<file path="src/rtl/fcu_pkg.sv">
// Shared definitions for the flit credit unit: port codes, port count
// and the default downstream buffer depth.
package fcu_pkg;

    localparam int NUM_PORTS     = 5;
    localparam int DEF_BUF_DEPTH = 4;

    localparam logic [2:0] PORT_NORTH = 3'd0;
    localparam logic [2:0] PORT_SOUTH = 3'd1;
    localparam logic [2:0] PORT_EAST  = 3'd2;
    localparam logic [2:0] PORT_WEST  = 3'd3;
    localparam logic [2:0] PORT_LOCAL = 3'd4;
    localparam logic [2:0] PORT_NONE  = 3'd5;

    // True when a request address targets the given output port code.
    // Codes PORT_NONE and above never match anything.
    function automatic logic port_hit(input logic [2:0] addr, input logic [2:0] code);
        return (addr < PORT_NONE) && (addr == code);
    endfunction

endpackage

</file>
<file path="src/rtl/fcu_credit_cnt.sv">
// One saturating credit counter for a single output port. The grant is
// derived only from the registered count, so it has no path from inputs.
module fcu_credit_cnt
    import fcu_pkg::*;
#(
    parameter int BUF_DEPTH = DEF_BUF_DEPTH,
    parameter int CNT_W     = $clog2(BUF_DEPTH + 1)
) (
    input  logic clk,
    input  logic rst,
    input  logic consume_i,
    input  logic credit_i,
    output logic grant_o
);

    localparam logic [CNT_W-1:0] CNT_FULL = CNT_W'(BUF_DEPTH);
    localparam logic [CNT_W-1:0] CNT_ZERO = {CNT_W{1'b0}};
    localparam logic [CNT_W-1:0] CNT_ONE  = CNT_W'(1);

    logic [CNT_W-1:0] cnt;
    logic [CNT_W-1:0] cnt_next;
    logic             consume_ok;
    logic             credit_ok;

    // A consume at zero is ignored (no underflow); a credit at full is dropped.
    assign consume_ok = consume_i && (cnt != CNT_ZERO);
    assign credit_ok  = credit_i  && (cnt != CNT_FULL);

    // Next count: simultaneous consume and credit cancel each other out.
    always_comb begin
        cnt_next = cnt;
        if (consume_i && credit_i) begin
            cnt_next = cnt;
        end else begin
            unique case ({consume_ok, credit_ok})
                2'b10:   cnt_next = cnt - CNT_ONE;
                2'b01:   cnt_next = cnt + CNT_ONE;
                default: cnt_next = cnt;
            endcase
        end
    end

    // Counter register; reset refills the downstream buffer credits.
    always_ff @(posedge clk) begin
        if (rst) begin
            cnt <= CNT_FULL;
        end else begin
            cnt <= cnt_next;
        end
    end

    assign grant_o = (cnt != CNT_ZERO);

endmodule

</file>
<file path="src/rtl/fcu_modport.sv">
// Five-port credit flow-control unit. Decodes the request addresses of
// the five input ports into one consume strobe per output port and keeps
// an independent credit counter for each output.
module fcu_modport
    import fcu_pkg::*;
#(
    parameter int BUF_DEPTH = DEF_BUF_DEPTH,
    parameter int CNT_W     = $clog2(BUF_DEPTH + 1)
) (
    input  logic             clk,
    input  logic             rst,
    input  logic [2:0]       req_port_addr1_i,
    input  logic [2:0]       req_port_addr2_i,
    input  logic [2:0]       req_port_addr3_i,
    input  logic [2:0]       req_port_addr4_i,
    input  logic [2:0]       req_port_addr5_i,
    input  logic             credit_en_north,
    input  logic             credit_en_south,
    input  logic             credit_en_east,
    input  logic             credit_en_west,
    input  logic             credit_en_local,
    output logic             grant_access_north,
    output logic             grant_access_south,
    output logic             grant_access_east,
    output logic             grant_access_west,
    output logic             grant_access_local
);

    localparam logic [2:0] PORT_CODE [NUM_PORTS] =
        '{PORT_NORTH, PORT_SOUTH, PORT_EAST, PORT_WEST, PORT_LOCAL};

    logic [2:0]           req_addr [NUM_PORTS];
    logic [NUM_PORTS-1:0] credit;
    logic [NUM_PORTS-1:0] grant;
    logic [NUM_PORTS-1:0] hit;
    logic [NUM_PORTS-1:0] consume;

    assign req_addr[0] = req_port_addr1_i;
    assign req_addr[1] = req_port_addr2_i;
    assign req_addr[2] = req_port_addr3_i;
    assign req_addr[3] = req_port_addr4_i;
    assign req_addr[4] = req_port_addr5_i;

    assign credit = {credit_en_local, credit_en_west, credit_en_east,
                     credit_en_south, credit_en_north};

    // Any number of inputs naming a port collapse into one consume strobe.
    always_comb begin
        hit = {NUM_PORTS{1'b0}};
        for (int p = 0; p < NUM_PORTS; p++) begin
            for (int n = 0; n < NUM_PORTS; n++) begin
                if (port_hit(req_addr[n], PORT_CODE[p])) begin
                    hit[p] = 1'b1;
                end else begin
                    hit[p] = hit[p];
                end
            end
        end
    end

    assign consume = hit & grant;

    for (genvar p = 0; p < NUM_PORTS; p++) begin : g_cnt
        fcu_credit_cnt #(
            .BUF_DEPTH (BUF_DEPTH),
            .CNT_W     (CNT_W)
        ) u_cnt (
            .clk       (clk),
            .rst       (rst),
            .consume_i (consume[p]),
            .credit_i  (credit[p]),
            .grant_o   (grant[p])
        );
    end

    assign grant_access_north = grant[0];
    assign grant_access_south = grant[1];
    assign grant_access_east  = grant[2];
    assign grant_access_west  = grant[3];
    assign grant_access_local = grant[4];

endmodule

</file>
<file path="config.mk">
export PLATFORM = ihp-sg13g2
export DESIGN_NAME = fcu_modport
export DESIGN_NICKNAME = d
export VERILOG_FILES = /design/src/rtl/fcu_pkg.sv /design/src/rtl/fcu_credit_cnt.sv /design/src/rtl/fcu_modport.sv
export SDC_FILE = /design/constraint.sdc
export NUM_CORES = 1
export LEC_CHECK = 0
export ABC_AREA = 1
export BUFFER_PORTS_ARGS = -buffer_cell sg13g2_buf_4
export CORE_UTILIZATION = 30
export CTS_CLUSTER_DIAMETER = 60
export DETAILED_ROUTE_END_ITERATION = 12
export SLEW_MARGIN = 0
export SYNTH_ARGS = -nofsm -noshare
export SYNTH_HDL_FRONTEND = slang
export SYNTH_SLANG_ARGS = --single-unit
</file>
<file path="constraint.sdc">
create_clock -name clk -period 1.2 [get_ports clk]
set_clock_uncertainty 0.1 [all_clocks]
set_input_delay 0.06 -clock clk [delete_from_list [all_inputs] [get_ports clk]]
set_output_delay 0.06 -clock clk [all_outputs]
set_load 0.005 [all_outputs]
</file>
==> reports/summary.log, run 1 <==
[flow_run] count of maximum capacitance violations 0
[power_and_ir_drop] VDD IR max 0.00676 V
[synthesis] post-synthesis sequential area ratio 30.5%
[synthesis] number of warnings issued by yosys 1
[global_route] largest net degree at the start of global routing 7
[global_route] overflow left after global routing 0
[clock_tree] Clk pin slew, worst setup/hold paths 40 ps
[synthesis] most numerous cell types in the synthesized netlist nand2_1, a21oi_1, nand2_2
[setup_path] crit path from g_cnt[1].u_cnt.cnt[1]
[sta] total setup violations reported at the end of the flow 0
[setup_path] Reg2Reg Launch Point g_cnt[1].u_cnt.cnt[1]
[cells_and_area] final design utilization 39.5%
[clock_tree] clock insertion delay at the later pin of the skew report 190 ps
[cells_and_area] final design instance area without fill 3060 um2
[sta] final worst-path cycle share 92.4%
[clock_tree] Root Buffer buf_4
[power_and_ir_drop] leakage 305 nW
[synthesis] mux share of post-synthesis cell area 0%
[power_and_ir_drop] P per Cell Area 604 nW/um2
[setup_path] signal arrival time at the worst endpoint 1080 ps
[cells_and_area] register with the most flip-flops g_cnt.u_cnt.cnt
[routing] iteration-0 DRC count of the detailed router 48
[cells_and_area] count of placed standard cells in the final layout, fillers left out 258
[sta] Slew @ Worst Pin 191 ps
[global_route] initial antenna violation count 0
[synthesis] post-synthesis cell type with the largest combined area dfrbpq_1
[sta] top achievable clock speed 901 MHz
[setup_path] depth of the most critical reg-to-reg path 10
[synthesis] leading cell type by number of instances after synthesis nand2_1
[placed_design] cell area after placement 2930 um2
[cells_and_area] number of nets at the end of the flow 281
[global_route] global-route wire length before repair 7390 um
[floorplanning] number of placed I/O pins 27
[sta] Relative slew margins 92.4%
[synthesis] xor/xnor share of the synthesized area 1.81%
[clock_tree] CTS tree built
[placed_design] Routability Congestion 0.466
[placed_design] hpwl dp 3660 um
[power_and_ir_drop] Tot Pwr 1.85 mW
[routing] average via count per standard cell 5.40
[global_route] global router's overall resource usage 4.26%
[sta] unrepaired setup endpoints after global routing no
[synthesis] Synth Register Bits 15
[synthesis] compound-gate portion of the synthesized area 16.7%
[synthesis] number of distinct library cell variants in the gate-level netlist after synthesis 22
[routing] overall routed net length 4480 um
[clock_tree] Clock Path Buffers 2
[placed_design] IO Port Bufs 26
[setup_path] RR Endpoint g_cnt[1].u_cnt.cnt[2]
[setup_path] highest fanout seen on the critical path 5
[synthesis] main flop type after synthesis dfrbpq_1
[routing] drc violations 0
[floorplanning] area of the die 15,500 um2
[placed_design] total placed cells including tap cells 249
[synthesis] leading post-synthesis cells by cell area dfrbpq_1, nand2_1, a21oi_1
[routing] Routed Metal2 length 2510 um
[cells_and_area] fraction of final layout cells sized beyond drive strength 1 28.7%
[sta] total negative slack for setup checks 0 ps
[synthesis] simple-gate share of the synthesized area 44.7%
[synthesis] combined area of all synthesized cells 2410 um2
[cells_and_area] max FFs per register 15
[floorplanning] Placement Rows 23
[routing] number of nets with antenna violations after routing 0
[hold_path] start point of the worst hold path credit_en_west
[setup_path] kind of critical path flip-flop to flip-flop
[routing] highest metal layer with signal wires Metal4
[synthesis] fraction of synthesized cell area taken by the top area cell type 30.5%
[floorplanning] horizontal extent of the die 125 um
[clock_tree] Clock Sink Count 15
[synthesis] mean post-synth cell area 11.9 um2
[cells_and_area] Layout fillers 528
[clock_tree] H-tree depth reported by CTS 2
[cells_and_area] Reg area 735 um2
[floorplanning] die height 125 um
[global_route] via count of the first global-routing pass 1,386
[sta] max-fanout violation count 0
[hold_path] Hold/Removal Path Class primary input to flip-flop
[sta] Hold Vio Cnt, Final 0
[routing] vias after detailed routing 1,392
[routing] Metal4 routed wirelength 63 um
[run_status] run status finished clean
[synthesis] largest family of logic cells by synthesized area simple AND/OR/NAND/NOR gates
[sta] Final Max Tran Viols 0
[sta] post-layout min period 1110 ps
[cells_and_area] Multi-input gate area 1540 um2
[cells_and_area] top flop regs g_cnt.u_cnt.cnt x15
[synthesis] cell count after synthesis 203
[hold_path] Hold Path Cell Cnt 4
[routing] amount of wire on Metal3 after detailed routing 1910 um
[setup_path] crit start category flip-flop
[routing] number of detailed-routing iterations run before antenna repair 4
[cells_and_area] synthesis-to-finish area growth 27.0%
[setup_path] critical path endpoint category flip-flop
[setup_path] Required @ worst endpoint 1180 ps
[floorplanning] Starting Density 31.1%
[clock_tree] number of buffers added by the clock tree synthesis step 5
[routing] per-cell routed wire length 17.4 um
[hold_path] Min-Delay Endpoint g_cnt[3].u_cnt.cnt[1]
[floorplanning] core region area 7760 um2
[setup_path] worst setup slack for register-to-register paths 90 ps
[floorplanning] number of well taps 0
[cells_and_area] antenna diode instance count 0
## per-layer routing
layer	GRT usage, %	vias up
Metal2	11.3	597
Metal3	6.35	15
Metal1	-	780
Metal5	0	-
Metal4	0	0
## power by group
| group | total (mW) | switching (mW) | internal (mW) |
|---|---|---|---|
| Clock | 0.285 | 0.130 | 0.155 |
| Sequential | 0.877 | 0.0601 | 0.816 |
| Combinational | 0.689 | 0.384 | 0.305 |
| Total | 1.85 | 0.574 | 1.28 |
## worst max-delay path by stage
stage,to,slack [ps],cells after the start
2_1_floorplan,g_cnt[1].u_cnt.cnt[2],150,10
3_3_place_gp,g_cnt[1].u_cnt.cnt[2],80,10
3_5_place_dp,g_cnt[1].u_cnt.cnt[2],60,10
4_1_cts,g_cnt[1].u_cnt.cnt[2],50,10
5_1_grt,g_cnt[2].u_cnt.cnt[1],4,9
6_report,g_cnt[1].u_cnt.cnt[2],90,10
## area by class of cell
| type | instances | area share, % |
|---|---|---|
| flip-flops and latches | 15 | 24.0 |
| tie cells | 15 | 3.55 |
| clock buffers | 5 | 2.37 |
| multi-input cells | 164 | 50.4 |
| repair buffers | 35 | 14.8 |
| clock inverters | 1 | 0.178 |
| inverters | 23 | 4.74 |
## through the flow
step           hold WS [ps]  worst slack [ps]
2_1_floorplan          15.9               147
3_3_place_gp            125              75.0
3_5_place_dp            124              58.7
4_1_cts                70.5              45.5
5_1_grt                67.0              3.98
6_report               65.6              90.6
## cell usage in the layout (no fill, tap or decap), types with 2 or more instances in the layout
cell	count
nand2_1	31
o21ai_1	13
nand3b_1	5
nand2b_1	8
nor3_2	2
buf_4	31
dfrbpq_1	15
nor2_1	14
inv_4	2
nand4_1	5
inv_1	17
tiehi	15
nor2_2	10
inv_2	5
or2_1	4
a21oi_1	25
nand3_1	15
a22oi_1	4
nor2b_2	2
xor2_1	3
nand2_2	20
buf_1	8
## what timing repair did
| item | CTS | global route |
|---|---|---|
| hold buffers | 1 | 0 |
| setup buffers | 0 | 2 |
| gates resized for setup | 0 | 5 |
| endpoints found under the hold margin | 5 | 0 |
| setup endpoints to repair | 0 | 5 |
## cell families after synthesis
logic type      count (synthesis)
xor+xnor                        3
buf+inv                        23
flops                          15
simple gates                  118
compound gates                 43
other cells                     1
## worst max-delay path, stage by stage, from the launching register on
cell	delay, ps
dfrbpq_1	200
nor2_2	70
nand2b_1	100
nand2_2	70
nand3_1	120
nand2_1	60
o21ai_1	70
nor2_1	90
nor2_2	50
nand2_2	30
nand2_2	30
(Power assumes the default switching activity.)
==> run 2, diff against run 1 <==
Settings changed: BUFFER_PORTS_ARGS -buffer_cell sg13g2_buf_4 to -buffer_cell sg13g2_buf_2, CORE_ASPECT_RATIO set to 1.25, CTS_CLUSTER_DIAMETER 60 to not set.
==> reports/summary.log, run 2 (same netlist as run 1, synthesis figures left out) <==
[sta] post-layout min period 1100 ps [-10.8 ps]
[floorplanning] Placement Rows 26 [+13%]
[placed_design] cell area after placement 2780 um2 [-5.3%]
[global_route] global-route wire length before repair 6990 um [-5.5%]
[setup_path] Required @ worst endpoint 1170 ps [about the same]
[global_route] initial antenna violation count 0 [unchanged]
[global_route] via count of the first global-routing pass 1,303 [-6.0%]
[setup_path] critical path endpoint category flip-flop
[clock_tree] Root Buffer buf_4
[sta] top achievable clock speed 910 MHz [+0.98%]
[clock_tree] number of buffers added by the clock tree synthesis step 5 [unchanged]
[setup_path] largest stage delay on the critical path 200 ps [about the same]
[cells_and_area] max FFs per register 15 [unchanged]
[sta] post-route worst setup slack 101 ps [+10.8 ps]
[placed_design] total placed cells including tap cells 247 [-0.80%]
[cells_and_area] fraction of final layout cells sized beyond drive strength 1 29.8% [+1.1 points]
[sta] final worst-path cycle share 91.5% [-0.90 points]
[setup_path] signal arrival time at the worst endpoint 1070 ps [about the same]
[run_status] run status finished clean
[cells_and_area] count of placed standard cells in the final layout, fillers left out 255 [-1.2%]
[sta] Relative slew margins 93.4% [+1.0 points]
[floorplanning] number of well taps 0 [unchanged]
[placed_design] Routability Congestion 0.463 [-0.67%]
[routing] overall routed net length 4320 um [-3.5%]
[routing] vias after detailed routing 1,365 [-1.9%]
[clock_tree] Clock Path Buffers 2 [unchanged]
[floorplanning] die height 135 um [+8.5%]
[routing] iteration-0 DRC count of the detailed router 42 [-13%]
[floorplanning] number of placed I/O pins 27 [unchanged]
[cells_and_area] most common library cell in the layout ignoring fill and taps nand2_1
[cells_and_area] top flop regs g_cnt.u_cnt.cnt x15
[floorplanning] horizontal extent of the die 115 um [-7.6%]
[sta] max-fanout violation count 0 [unchanged]
[routing] per-cell routed wire length 16.9 um [-2.4%]
[cells_and_area] final design utilization 37.1% [-2.3 points]
[sta] Slew @ Worst Pin 165 ps [-26.0 ps]
[floorplanning] area of the die 15,600 um2 [+0.25%]
[clock_tree] Clock Sink Count 15 [unchanged]
[clock_tree] H-tree depth reported by CTS 2 [unchanged]
[cells_and_area] register with the most flip-flops g_cnt.u_cnt.cnt
[cells_and_area] number of nets at the end of the flow 278 [-1.1%]
[global_route] global router's overall resource usage 4.02% [-0.24 points]
[sta] total setup violations reported at the end of the flow 0 [unchanged]
[placed_design] IO Port Bufs 26 [unchanged]
[sta] hold slack final 75.5 ps [+9.88 ps]
[floorplanning] Starting Density 30.8% [-0.27 points]
[routing] number of nets with antenna violations after routing 0 [unchanged]
[cells_and_area] final design instance area without fill 2910 um2 [-5.0%]
[cells_and_area] synthesis-to-finish area growth 20.6%
[routing] drc violations 0 [unchanged]
[setup_path] highest fanout seen on the critical path 5 [unchanged]
[sta] total negative slack for setup checks 0 ps [unchanged]
[setup_path] kind of critical path flip-flop to flip-flop
[clock_tree] Clk pin slew, worst setup/hold paths 40 ps [about the same]
[setup_path] critical path's most frequent cell nand2b_1
[setup_path] crit start category flip-flop
[power_and_ir_drop] P per Cell Area 624 nW/um2 [+3.2%]
[setup_path] slowest cell on the critical path dfrbpq_1
[clock_tree] clock insertion delay at the later pin of the skew report 190 ps [about the same]
[sta] Hold Vio Cnt, Final 0 [unchanged]
[placed_design] pre-CTS WS 56.0 ps [-2.74 ps]
[floorplanning] core region area 7830 um2 [+0.89%]
[sta] unrepaired setup endpoints after global routing yes
[power_and_ir_drop] VDD IR max 0.00453 V [-33%]
[power_and_ir_drop] leakage 317 nW [+4.0%]
[global_route] overflow left after global routing 0 [unchanged]
[placed_design] hpwl dp 3530 um [-3.5%]
[setup_path] worst-path cell chain nor2_2, nand2b_1, nand2_2, nand4_1, buf_1, nand2b_1, xor2_1, a21oi_1
[hold_path] Hold/Removal Path Class primary input to flip-flop
[routing] average via count per standard cell 5.35 [-0.79%]
[cells_and_area] antenna diode instance count 0 [unchanged]
[global_route] largest net degree at the start of global routing 9 [+2]
[cells_and_area] commonest cells after routing, fill and taps aside nand2_1, buf_2, a21oi_1, nand2_2, inv_1
[clock_tree] CTS tree built
[flow_run] count of maximum capacitance violations 0 [unchanged]
[routing] number of detailed-routing iterations run before antenna repair 4 [unchanged]
[power_and_ir_drop] Tot Pwr 1.81 mW [-2.0%]
[sta] Final Max Tran Viols 0 [unchanged]
## run 2: changes by cell type in the layout (fill, tap and decap cells not counted)
cell and delta:
buf_2 +26, buf_4 -26, buf_1 -3, a21oi_1 -1, a21oi_2 +1, nand2_1 -1
nand2_2 +1
## run 2: final timing paths
kind                         start                    end  slack [ps]  cells after the start
max reg2reg  g_cnt[1].u_cnt.cnt[1]  g_cnt[1].u_cnt.cnt[1]         100                      8
min reg2reg  g_cnt[3].u_cnt.cnt[0]  g_cnt[3].u_cnt.cnt[0]         220                      1
min                 credit_en_west  g_cnt[3].u_cnt.cnt[1]          80                      4
max          g_cnt[1].u_cnt.cnt[1]  g_cnt[1].u_cnt.cnt[1]         100                      8
## run 2: final cells by class
class                   instances  area (um2)
repair buffers                 32         288
clock inverters                 1        5.44
clock buffers                   5        72.6
fillers                       536        4920
multi-input cells             164        1550
inverters                      23         145
tie cells                      15         109
flip-flops and latches         15         735
## run 2: repair_timing
action | CTS | global route
endpoints found under the hold margin | 1 | 0
setup buffers | 0 | 1
gates resized for setup | 0 | 7
hold buffers | 1 | 0
endpoints found under the setup margin | 0 | 6
## run 2: critical path: cells and delay by family, from the launching register on
kind                   cells  cell delay [ps]
AND/OR/NAND/NOR            5              420
AO/OA/AOI/OAI              1               70
buffers and inverters      1              100
XOR/XNOR                   1              100
flip-flops                 1              200
## run 2: routing by layer
metal / wire length (um) / track usage (%) / vias up
Metal1: - / - / 772
Metal2: 2470 / 11.0 / 569
Metal3: 1790 / 5.68 / 24
Metal4: 66 / 0 / 0
Metal5: 0 / 0 / -
## run 2: power breakdown
part	switching, mW	internal (mW)	total [mW]
registers	0.0689	0.817	0.885
clock network	0.130	0.155	0.285
logic	0.372	0.271	0.643
total	0.571	1.24	1.81
==> run 3, diff against run 2 <==
Settings changed: CORE_ASPECT_RATIO 1.25 to not set, CORE_UTILIZATION 30 to 57, PLACE_DENSITY set to 0.81.
==> reports/summary.log, run 3 (same netlist as run 1, synthesis figures left out) <==
[sta] hold slack final 98.6 ps [+23.1 ps]
[power_and_ir_drop] P per Cell Area 602 nW/um2 [-3.4%]
[routing] average via count per standard cell 5.56 [+3.8%]
[floorplanning] core region area 3890 um2 [-50%]
[cells_and_area] max FFs per register 15 [unchanged]
[clock_tree] clock insertion delay at the later pin of the skew report 180 ps [about the same]
[cells_and_area] final design instance area without fill 2910 um2 [unchanged]
[sta] Relative slew margins 93.5% [about the same]
[power_and_ir_drop] net switching power figure 0.573 mW [+0.37%]
[floorplanning] horizontal extent of the die 100 um [-13%]
[routing] Metal4 routed wirelength 242 um [+270%]
[routing] vias after detailed routing 1,439 [+5.4%]
[floorplanning] die height 100 um [-26%]
[flow_run] count of maximum capacitance violations 0 [unchanged]
[power_and_ir_drop] sequential power share 50.7% [+1.9 points]
[cells_and_area] number of nets at the end of the flow 282 [+1.4%]
[placed_design] hpwl dp 3650 um [+3.3%]
[routing] amount of wire on Metal3 after detailed routing 1860 um [+3.7%]
[cells_and_area] synthesis-to-finish area growth 20.6% [unchanged]
[clock_tree] CTS tree built
[setup_path] signal arrival time at the worst endpoint 1080 ps [about the same]
[power_and_ir_drop] portion of total power attributed to the clock network 11.0% [-4.7 points]
[cells_and_area] antenna diode instance count 0 [unchanged]
[power_and_ir_drop] Pint 1.18 mW [-5.1%]
[global_route] overflow left after global routing 0 [unchanged]
[setup_path] crit path from g_cnt[1].u_cnt.cnt[1]
[placed_design] IO Port Bufs 26 [unchanged]
[sta] Hold Vio Cnt, Final 0 [unchanged]
[power_and_ir_drop] VDD IR max 0.00558 V [+23%]
[floorplanning] area of the die 10,000 um2 [-36%]
[power_and_ir_drop] net switching fraction of the power 32.7% [+1.2 points]
[sta] Slew @ Worst Pin 164 ps [-0.947 ps]
[sta] total negative slack for setup checks 0 ps [unchanged]
[cells_and_area] register with the most flip-flops g_cnt.u_cnt.cnt
[placed_design] Routability Congestion 0.458 [-1.1%]
[clock_tree] Clock Sink Count 15 [unchanged]
[floorplanning] number of well taps 0 [unchanged]
[placed_design] cell area after placement 2780 um2 [unchanged]
[cells_and_area] Reg area 737 um2 [+0.25%]
[global_route] initial antenna violation count 0 [unchanged]
[routing] Routed Metal2 length 2420 um [-1.8%]
[floorplanning] number of placed I/O pins 27 [unchanged]
[clock_tree] Clk pin slew, worst setup/hold paths 50 ps [about the same]
[power_and_ir_drop] leakage 77.0 nW [-76%]
[setup_path] highest fanout seen on the critical path 5 [unchanged]
[global_route] global router's overall resource usage 6.46% [+2.4 points]
[sta] top achievable clock speed 897 MHz [-1.4%]
[cells_and_area] top flop regs g_cnt.u_cnt.cnt x15
[sta] Final Max Tran Viols 0 [unchanged]
[sta] max-fanout violation count 0 [unchanged]
[setup_path] crit start category flip-flop
[routing] highest metal layer with signal wires Metal4
[global_route] largest net degree at the start of global routing 7 [-2]
[routing] iteration-0 DRC count of the detailed router 106 [+150%]
[floorplanning] Starting Density 62.0% [+31 points]
[clock_tree] H-tree depth reported by CTS 2 [unchanged]
[cells_and_area] count of placed standard cells in the final layout, fillers left out 259 [+1.6%]
[setup_path] Required @ worst endpoint 1170 ps [about the same]
[routing] number of nets with antenna violations after routing 0 [unchanged]
[cells_and_area] final design utilization 74.8% [+38 points]
[cells_and_area] commonest cells after routing, fill and taps aside buf_2, nand2_1, a21oi_1, nand2_2, inv_1
[sta] post-layout min period 1110 ps [+15.6 ps]
[run_status] run status finished clean
[clock_tree] Clock Path Buffers 2 [unchanged]
[global_route] via count of the first global-routing pass 1,350 [+3.6%]
[cells_and_area] most common library cell in the layout ignoring fill and taps buf_2
[setup_path] termination of the worst setup path g_cnt[1].u_cnt.cnt[2]
[setup_path] Reg2Reg Launch Point g_cnt[1].u_cnt.cnt[1]
[setup_path] critical path endpoint category flip-flop
[routing] drc violations 0 [unchanged]
[clock_tree] Root Buffer buf_2
[floorplanning] Placement Rows 16 [-38%]
[setup_path] depth of the most critical reg-to-reg path 10 [+2]
[global_route] global-route wire length before repair 7110 um [+1.7%]
[setup_path] worst setup slack for register-to-register paths 90 ps [-20 ps]
[routing] per-cell routed wire length 17.5 um [+3.0%]
[hold_path] Hold/Removal Path Class primary input to flip-flop
[cells_and_area] Layout fillers 198 [-63%]
[sta] total setup violations reported at the end of the flow 0 [unchanged]
[setup_path] kind of critical path flip-flop to flip-flop
[power_and_ir_drop] fraction of power consumed by combinational cells 38.4% [+3.0 points]
[cells_and_area] fraction of final layout cells sized beyond drive strength 1 29.7% [-0.074 points]
[clock_tree] number of buffers added by the clock tree synthesis step 5 [unchanged]
[cells_and_area] Multi-input gate area 1550 um2 [-0.35%]
[routing] overall routed net length 4520 um [+4.6%]
[sta] final worst-path cycle share 92.9% [+1.3 points]
[routing] number of detailed-routing iterations run before antenna repair 4 [unchanged]
[placed_design] total placed cells including tap cells 247 [unchanged]
[setup_path] RR Endpoint g_cnt[1].u_cnt.cnt[2]
[hold_path] start point of the worst hold path credit_en_west
==> run 3: power groups by stage <==
stage	clock (mW)	combinational, mW	sequential (mW)
2_1_floorplan	0	0.459	0.882
3_3_place_gp	0	0.595	0.883
6_report	0.192	0.672	0.887
3_5_place_dp	0	0.624	0.889
5_1_grt	0.223	0.758	0.898
4_1_cts	0.198	0.630	0.880
==> run 3: worst min-delay path by stage <==
stage          cells after the start  slack, ps                    end
2_1_floorplan                      1         20  g_cnt[2].u_cnt.cnt[1]
3_3_place_gp                       2        140  g_cnt[2].u_cnt.cnt[1]
3_5_place_dp                       2        140  g_cnt[2].u_cnt.cnt[1]
4_1_cts                            4         90  g_cnt[3].u_cnt.cnt[1]
5_1_grt                            4        100  g_cnt[3].u_cnt.cnt[1]
6_report                           4        100  g_cnt[3].u_cnt.cnt[1]
==> run 3: what timing repair did <==
item / 4_1_cts / 5_1_grt
hold endpoints to repair: 1 / 0
gates resized for setup: 0 / 7
hold buffers: 1 / 0
setup endpoints to repair: 0 / 7
setup buffers: 0 / 5
==> run 3: per-layer routing <==
layer,up-vias,track usage [%]
Metal1,779,-
Metal2,616,17.6
Metal3,44,9.27
Metal4,0,0
Metal5,-,0
==> run 3: final cells by class <==
type | count | share of cell area (%)
timing repair buffer | 36 | 11.0
tie | 15 | 3.74
clock buffer | 5 | 1.56
clock inverter | 1 | 0.187
multi-input combinational | 164 | 53.2
inverter | 23 | 4.99
sequential | 15 | 25.3
==> run 3: critical path: stages (launching register included) <==
cell and delay, ps:
dfrbpq_1 210, nor2_2 70, nand2b_1 90, nand2_2 70, nand3_1 130, nand2_1 60, o21ai_1 70, nor2_1 90
nor2_2 50, nand2_2 30, nand2_2 40
==> run 3: through the flow <==
step | setup WS (ps) | total power [mW]
floorplan | 147 | 1.34
global placement | 109 | 1.48
detailed placement | 58.1 | 1.51
CTS | 53.6 | 1.71
global route | -42.4 | 1.88
finish | 85.8 | 1.75
